[config.mk]
export PLATFORM = asap7
export DESIGN_NAME = priority_encoder_fsm_flat
export DESIGN_NICKNAME = d
export VERILOG_FILES = /design/src/rtl/priority_encoder_pkg.sv /design/src/rtl/priority_encoder_fsm_if.sv /design/src/rtl/priority_select.sv /design/src/rtl/priority_encoder_fsm.sv /design/src/flat_wrapper.sv
export SDC_FILE = /design/constraint.sdc
export NUM_CORES = 1
export LEC_CHECK = 0
export ABC_AREA = 1
export BUFFER_PORTS_ARGS = -buffer_cell BUFx2_ASAP7_75t_R
export CAP_MARGIN = 0
export CORE_MARGIN = 1
export CORE_UTILIZATION = 54
export CORNER = BC
export CTS_CLUSTER_DIAMETER = 15
export CTS_CLUSTER_SIZE = 16
export DETAILED_ROUTE_END_ITERATION = 16
export HOLD_SLACK_MARGIN = 8.0
export PLACE_DENSITY = 0.8
export REMOVE_ABC_BUFFERS = 1
export SETUP_SLACK_MARGIN = 40.0
export SKIP_LAST_GASP = 1
export SLEW_MARGIN = 30
export SYNTH_ARGS = -nofsm -noshare
export SYNTH_HDL_FRONTEND = slang
export SYNTH_SLANG_ARGS = --single-unit
[constraint.sdc]
# times in ps, capacitances in fF
create_clock -name clk -period 230 [get_ports clk]
set_clock_uncertainty 10 [all_clocks]
set_input_delay 11.5 -clock clk [delete_from_list [all_inputs] [get_ports clk]]
set_output_delay 11.5 -clock clk [all_outputs]
set_load 3 [all_outputs]
[src/rtl/priority_encoder_pkg.sv]
// Shared types and default widths for the registered priority encoder.
// Imported by the interface, the selector and the top level.
package priority_encoder_pkg;

    typedef enum logic {
        IDLE    = 1'b0,
        PRESENT = 1'b1
    } state_t;

    localparam int ENCODE_WIDTH = 3;

endpackage

[src/rtl/priority_encoder_fsm_if.sv]
// Request/handshake bundle between event sources, the encoder and its consumer.
// The master side drives requests and ack; the slave side is the encoder.
interface priority_encoder_fsm_if
    import priority_encoder_pkg::*;
#(
    parameter int encodeWidth = ENCODE_WIDTH,
    parameter int decodeWidth = 2 ** encodeWidth
) ();

    logic [decodeWidth-1:0] req;
    logic                   ack;
    logic [encodeWidth-1:0] code;
    logic                   valid;
    logic [decodeWidth-1:0] pending;
    logic                   overrun;

    modport master (
        output req,
        output ack,
        input  code,
        input  valid,
        input  pending,
        input  overrun
    );

    modport slave (
        input  req,
        input  ack,
        output code,
        output valid,
        output pending,
        output overrun
    );

endinterface

[src/rtl/priority_select.sv]
// Combinational highest-set-bit finder.
// Bit decodeWidth-1 has top priority; any flags a non-zero input.
module priority_select
    import priority_encoder_pkg::*;
#(
    parameter int encodeWidth = ENCODE_WIDTH,
    parameter int decodeWidth = 2 ** encodeWidth
) (
    input  logic [decodeWidth-1:0] bits,
    output logic [encodeWidth-1:0] index,
    output logic                   any
);

    // Scan upward so the last (highest) set bit wins.
    always_comb begin
        index = '0;
        any   = 1'b0;
        for (int i = 0; i < decodeWidth; i++) begin
            if (bits[i]) begin
                index = encodeWidth'(i);
                any   = 1'b1;
            end
        end
    end

endmodule

[src/rtl/priority_encoder_fsm.sv]
// Registered priority encoder: sticky pending bits, highest index presented
// with a valid/ack handshake, plus a sticky overrun flag.
module priority_encoder_fsm
    import priority_encoder_pkg::*;
#(
    parameter int encodeWidth = ENCODE_WIDTH,
    parameter int decodeWidth = 2 ** encodeWidth
) (
    input  logic clk,
    input  logic rst_n,
    priority_encoder_fsm_if.slave bus
);

    state_t                 state;
    state_t                 state_next;
    logic [decodeWidth-1:0] pending;
    logic [decodeWidth-1:0] pending_next;
    logic [decodeWidth-1:0] clr;
    logic [decodeWidth-1:0] one_hot;
    logic [encodeWidth-1:0] code;
    logic [encodeWidth-1:0] code_next;
    logic [encodeWidth-1:0] sel_index;
    logic                   sel_any;
    logic                   valid;
    logic                   valid_next;
    logic                   overrun;
    logic                   overrun_next;
    logic                   take;

    // Selection looks only at registered pending, never at raw req.
    priority_select #(
        .encodeWidth (encodeWidth),
        .decodeWidth (decodeWidth)
    ) u_select (
        .bits  (pending),
        .index (sel_index),
        .any   (sel_any)
    );

    assign take    = (state == PRESENT) && bus.ack;
    assign one_hot = decodeWidth'(1) << code;
    assign clr     = take ? one_hot : '0;

    // Pending bits: clear the served bit, new requests set (set wins).
    always_comb begin
        pending_next = (pending & ~clr) | bus.req;
        overrun_next = overrun | (|(bus.req & pending & ~clr));
    end

    // Next-state and presented code/valid.
    always_comb begin
        state_next = state;
        code_next  = code;
        valid_next = valid;
        unique case (state)
            IDLE: begin
                if (sel_any) begin
                    code_next  = sel_index;
                    valid_next = 1'b1;
                    state_next = PRESENT;
                end else begin
                    valid_next = 1'b0;
                end
            end
            PRESENT: begin
                if (bus.ack) begin
                    valid_next = 1'b0;
                    state_next = IDLE;
                end
            end
            default: begin
                valid_next = 1'b0;
                state_next = IDLE;
            end
        endcase
    end

    // State, pending and output registers with asynchronous reset.
    always_ff @(posedge clk or negedge rst_n) begin
        if (!rst_n) begin
            state   <= IDLE;
            pending <= '0;
            code    <= '0;
            valid   <= 1'b0;
            overrun <= 1'b0;
        end else begin
            state   <= state_next;
            pending <= pending_next;
            code    <= code_next;
            valid   <= valid_next;
            overrun <= overrun_next;
        end
    end

    assign bus.code    = code;
    assign bus.valid   = valid;
    assign bus.pending = pending;
    assign bus.overrun = overrun;

endmodule

[src/flat_wrapper.sv]
// flat-port wrapper written by rule: the top's interface ports become plain ports
module priority_encoder_fsm_flat import priority_encoder_pkg::*;
#(
    parameter int encodeWidth = ENCODE_WIDTH,
    parameter int decodeWidth = 2 ** encodeWidth
)
  (clk, rst_n, bus_req, bus_ack, bus_code, bus_valid, bus_pending, bus_overrun);
  priority_encoder_fsm_if #(.encodeWidth(encodeWidth), .decodeWidth(decodeWidth)) bus_i ();
  input  logic clk;
  input  logic rst_n;
  input wire logic [$bits(bus_i.req)-1:0] bus_req;
  input wire logic [$bits(bus_i.ack)-1:0] bus_ack;
  output wire logic [$bits(bus_i.code)-1:0] bus_code;
  output wire logic [$bits(bus_i.valid)-1:0] bus_valid;
  output wire logic [$bits(bus_i.pending)-1:0] bus_pending;
  output wire logic [$bits(bus_i.overrun)-1:0] bus_overrun;
  assign bus_i.req = bus_req;
  assign bus_i.ack = bus_ack;
  assign bus_code = bus_i.code;
  assign bus_valid = bus_i.valid;
  assign bus_pending = bus_i.pending;
  assign bus_overrun = bus_i.overrun;
  priority_encoder_fsm #(.encodeWidth(encodeWidth), .decodeWidth(decodeWidth)) u_core (.clk(clk), .rst_n(rst_n), .bus(bus_i));
endmodule
**Word-level counts from Yosys, hierarchy flattened**

Index checks and enable logic that the tools add are counted.
Widths: inputs -> output; s select.

- Register bits after elaboration: 14
- Bits of input ports: 11
- Output and inout port bits: 13
- Logic and storage cells: 38

- Equality and inequality tests: 1
- Shift operators: 1
- Mux-type cells: 21
- Bitwise operators: 7
- Reductions and logical operators: 3

Operators with widths:

| operator | number |
|---|---|
| $and 8x8->8 | 3 |
| $mux 3 | 6 |
| $mux 1 | 12 |
| $mux 8 | 1 |
| $not 8->8 | 1 |
| $or 8x8->8 | 1 |
| $reduce_or 8->1 | 1 |
| $shl 1x3->8 const A | 1 |
| $pmux 1 s2 | 2 |
| $ne 2x2->1 const B | 1 |
| $reduce_and 2->1 | 1 |
| $logic_and 1x1->1 | 1 |
| $not 1->1 | 1 |
| $or 1x1->1 | 1 |

**Logic depth before layout (Yosys ltp)**

- Depth after elaboration: 10
- Mapped depth: 8
- Mapped depth without buffers: 8

**By module**

From an unflattened synthesis, not the netlist that was laid out.

- Cells, all modules: 108
- Area, all modules: 14.376 sq um

Modules (own cells, without submodules):

| module | instances | cells each | area each (sq um) | sequential area each (sq um) |
|---|---|---|---|---|
| priority_encoder_fsm | 1 | 91 | 12.568 | 5.307 |
| priority_select | 1 | 17 | 1.808 | 0.000 |

**Least setup slack after synthesis**

No wires, ideal clock.

- Kind: register -> register
- Start: register u_core.state
- End: register u_core.overrun, in the netlist u_core.bus.overrun
- Library setup time: 15.0 ps
- Arrival time: 140.1 ps
- Required time: 205.0 ps
- Slack: 64.9 ps
- Cell stages (with the launch flop): 9
- Buffers on the path: 0
- Period minus slack after synthesis: 165.1 ps
- Cells stage by stage: DFFASRHQNx1 INVx5 NAND2x2 NOR2x2 AOI21x1 NAND2x1 NAND2x1 NOR2x1 NAND2x2

- Cells in the longest elaborated chain, start to end: 6

RTL lines:

| element | RTL line | source |
|---|---|---|
| start: declaration | priority_encoder_fsm.sv:14 | `state_t state;` |
| start signal: assignment | priority_encoder_fsm.sv:87 | `state <= state_next;` |
| $logic_and 1x1->1 | priority_encoder_fsm.sv:40 | `assign take = (state == PRESENT) && bus.ack;` |
| $mux 8 | priority_encoder_fsm.sv:42 | `assign clr = take ? one_hot : '0;` |
| $not 8->8 | priority_encoder_fsm.sv:47 | `overrun_next = overrun \| (\|(bus.req & pending & ~clr));` |
| $and 8x8->8 | priority_encoder_fsm.sv:47 |  |
| $reduce_or 8->1 | priority_encoder_fsm.sv:47 |  |
| $or 1x1->1 | priority_encoder_fsm.sv:47 |  |
| net u_core.overrun_next | priority_encoder_fsm.sv:27 | `logic overrun_next;` |
| end signal: assignment | priority_encoder_fsm.sv:91 | `overrun <= overrun_next;` |
| end: declaration | priority_encoder_fsm.sv:26 | `logic overrun;` |

The timed path passes the listed nets, and every way through them passes these cells.
A chain may end at the register's enable or synchronous reset.

**Final worst setup path**

Same ends and word-level chain as after synthesis.

==> summary.txt <==
Critical path
  • R2R depth: 8
  • CP required: 241 ps
  • Setup crit end kind: flip-flop
  • Worst Setup EP: u_core.bus.overrun$_DFF_PN0_
  • R2r endpoint: u_core.bus.overrun$_DFF_PN0_
  • Worst flop-to-flop path startpoint: u_core.state$_DFF_PN0_
  • CP Max Fanout: 6
  • CP startpoint kind: flip-flop
  • Critical Path AT: 188 ps
  • Critical Path Source: u_core.state$_DFF_PN0_
  • R2r setup slk: roughly 53 ps
  • Critical path class: reg -> reg

Clocking
  • Clock sinks: 14
  • Postcts setup bufs: 0
  • Worst skew pair latency: 32 ps
  • TritonCTS clock tree: built
  • Clk buf depth: 2
  • Htree depth: 1
  • Clk root buf: BUFx2
  • TritonCTS Buffers: 3
  • Reg clk slew, reported paths: 19 ps
  • CTS resizes: 0

Die
  • Die X: 7.072 um
  • Initial Utilization: 0.5693
  • CORE AREA: 24.41 um2
  • IO Pins: 24
  • Die Ht: 7.072 um
  • Count of standard-cell rows: 18
  • Die area: between 50 and 60 um2

Yosys
  • Syn_area_per_cell: 0.1349 um2
  • Area share of the largest cell type after synthesis: 0.3820
  • Async SR Flop Fraction: 1.000
  • Top FF cell, synth: DFFASRHQNx1
  • Synth area leader: DFFASRHQNx1
  • Seq/Total Area, Yosys: 0.3820
  • Top cells by area, synth: DFFASRHQNx1 38%, NAND2x1 7.6%, OAI21x1 6.7%
  • Post-synth top cells: 15 x INVx1, 14 x DFFASRHQNx1, 12 x NAND2x1
  • Gate Count Post-Synth: 103
  • Synth Register Bits: 14
  • Synth warn: 1
  • Distinct cells, synth: 20
  • Post-Syn Area: 13.90 um2
  • Most common cell in the synthesized netlist: INVx1

Detailed routing
  • DRC Markers: 0
  • Avg Vias per Cell: ~5.3
  • Routed via count: 1098
  • DR iter-0 viols: 11
  • Mean routed wirelength per cell: 1.301 um
  • Antenna Violating Nets Remaining: 0
  • Final wirelength: about 270 um
  • Total iterations of the first detailed-routing run: 2

Pwr
  • Maximum vdd ir drop: approximately 9.6 mV
  • Reg power frac: 0.348
  • Comb pwr share: 0.486
  • Pleak: 0.01156 uW
  • Clock share of power: 0.166
  • Switching pwr: about 190 uW
  • Switching Share: 0.4563
  • P_int: 222.2 uW
  • Pwr dens: 20750 mW/mm2

Place
  • Hpwl dp: between 200 and 250 um
  • RePlAce Congestion: 0.4744
  • Post-Place Setup Slack: 57.55 ps
  • Dpl cell area: approximately 17 um2
  • I/O Buffers: 23

Global routing
  • Global-route wire length before repair: 459 um
  • Largest net degree at the start of global routing: 15
  • Gr ovfl total: 0
  • Vias in the first global route: 1081
  • Total track usage: 0.07198

Run status
  • Outcome: finished, final reports clean

Final layout
  • Synth-to-Final Area Change: 41.76%
  • Fin util: 0.8070
  • Share of cells above drive strength 1: 0.4855
  • Final net count: 185
  • Filler cells: 115
  • Finished layout cell area: 19.70 um2
  • Antenna Cells: 0

STA
  • Final setup viols: 0
  • Slew @ Worst Pin: 58.57 ps
  • Slew Limit Fails: 0
  • Post-Route Setup TNS: 0 ps
  • Final min period: 176.9 ps
  • Final critical-path setup slack: between 50 and 60 ps
  • Final Cycle Share: 0.7690
  • Fmax: 5.654 GHz
  • RSZ-0062 raised after global routing: no
  • Slew margin rel.: 0.8170
  • Fin. Hold Viols: 0

Run
  • Max_cap viols: 0

Min path
  • Class of the worst hold path: in -> reg
[power by group through the flow]
stage / logic [uW] / clock network (uW) / registers [uW]
floorplan: 152 / 0 / 142
global placement: 184 / 0 / 144
detailed placement: 186 / 0 / 145
CTS: 199 / 68.6 / 142
global route: 208 / 71.3 / 144
finish: 199 / 67.8 / 142
[routing by layer]
metal | global-route usage | up-vias | wire length [um]
M7 | 0 | - | 0
M6 | 0 | 0 | 0
M5 | 0.02986 | 0 | 15
M4 | 0.02671 | 22 | 21
M3 | 0.1569 | 68 | 144
M2 | 0.1376 | 573 | 92
M1 | - | 435 | -
[cell usage in the layout, fill, tap and decap left out, drive strengths merged]
master	netlist	routed
TIEHI	1	14
NOR2	11	11
AND2	5	5
AOI21	5	5
OAI21	8	8
INV	24	24
NAND2	16	16
OR2	2	2
BUF	1	58
DFFASRHQN	14	14
AO21	8	8
OA21	1	1
NOR3	3	3
AND4	1	1
NAND3	3	3
[stage by stage]
| step | std cells | hold slack, ps | power, uW |
|---|---|---|---|
| after floorplan | 115 | -15.40 | 294.1 |
| after global placement | 174 | 6.164 | 328.2 |
| after detailed placement | 174 | 6.316 | 331.3 |
| after CTS | 209 | 10.72 | 410.3 |
| after global routing | 209 | 11.38 | 423.0 |
| final | 209 | 11.61 | 408.7 |
[state kept, by name, summed over array words and instances, names as in the netlist]
signal and cells:
u_core.bus.pending 8, u_core.bus.code 3, u_core.state 1, u_core.bus.valid 1
u_core.bus.overrun 1
[critical path: stages (launching register included)]
cell and delay (ps):
DFFASRHQNx1 61, INVx5 16, NAND2x2 13, NOR2x2 10, AOI21x1 14, NAND2x1 9, NAND2x1 10, NOR2x1 12
NAND2x2 8
[worst min path at each step]
stage                       start  slack (ps)                             end  cells after the start
after global placement      rst_n           6    u_core.bus.valid$_DFFE_PN0P_                      1
after global routing      bus_ack          11          u_core.state$_DFF_PN0_                      4
final                     bus_ack          12          u_core.state$_DFF_PN0_                      4
after detailed placement    rst_n           6    u_core.bus.valid$_DFFE_PN0P_                      1
after floorplan             rst_n         -15  u_core.bus.code[0]$_DFFE_PN0P_                      0
after CTS                 bus_ack          11          u_core.state$_DFF_PN0_                      4
[final cells by class]
class                      count  area, um2  area share
timing repair buffer          54      3.937      0.1999
tie                           14     0.6124     0.03109
clock buffer                   4     0.3937     0.01999
multi-input combinational     63      7.100      0.3605
sequential                    14      5.307      0.2694
tap                           36      1.050     0.05329
inverter                      24      1.298     0.06588
[cell families (layout without fill, tap and decap cells)]
kind of cell    count (synthesis)  count (layout)  share of synthesized area
flops                          14              14                     0.3820
simple gates                   41              41                     0.3442
compound gates                 22              22                     0.1668
buf+inv                        25              82                     0.1039
other cells                     1              14                   0.003148
[what timing repair did]
| action | 4_1_cts | 5_1_grt |
|---|---|---|
| hold endpoints to repair | 25 | 0 |
| setup endpoints to repair | 0 | 0 |
| hold buffers | 31 | 0 |
Power figures use the tool's default switching activity.
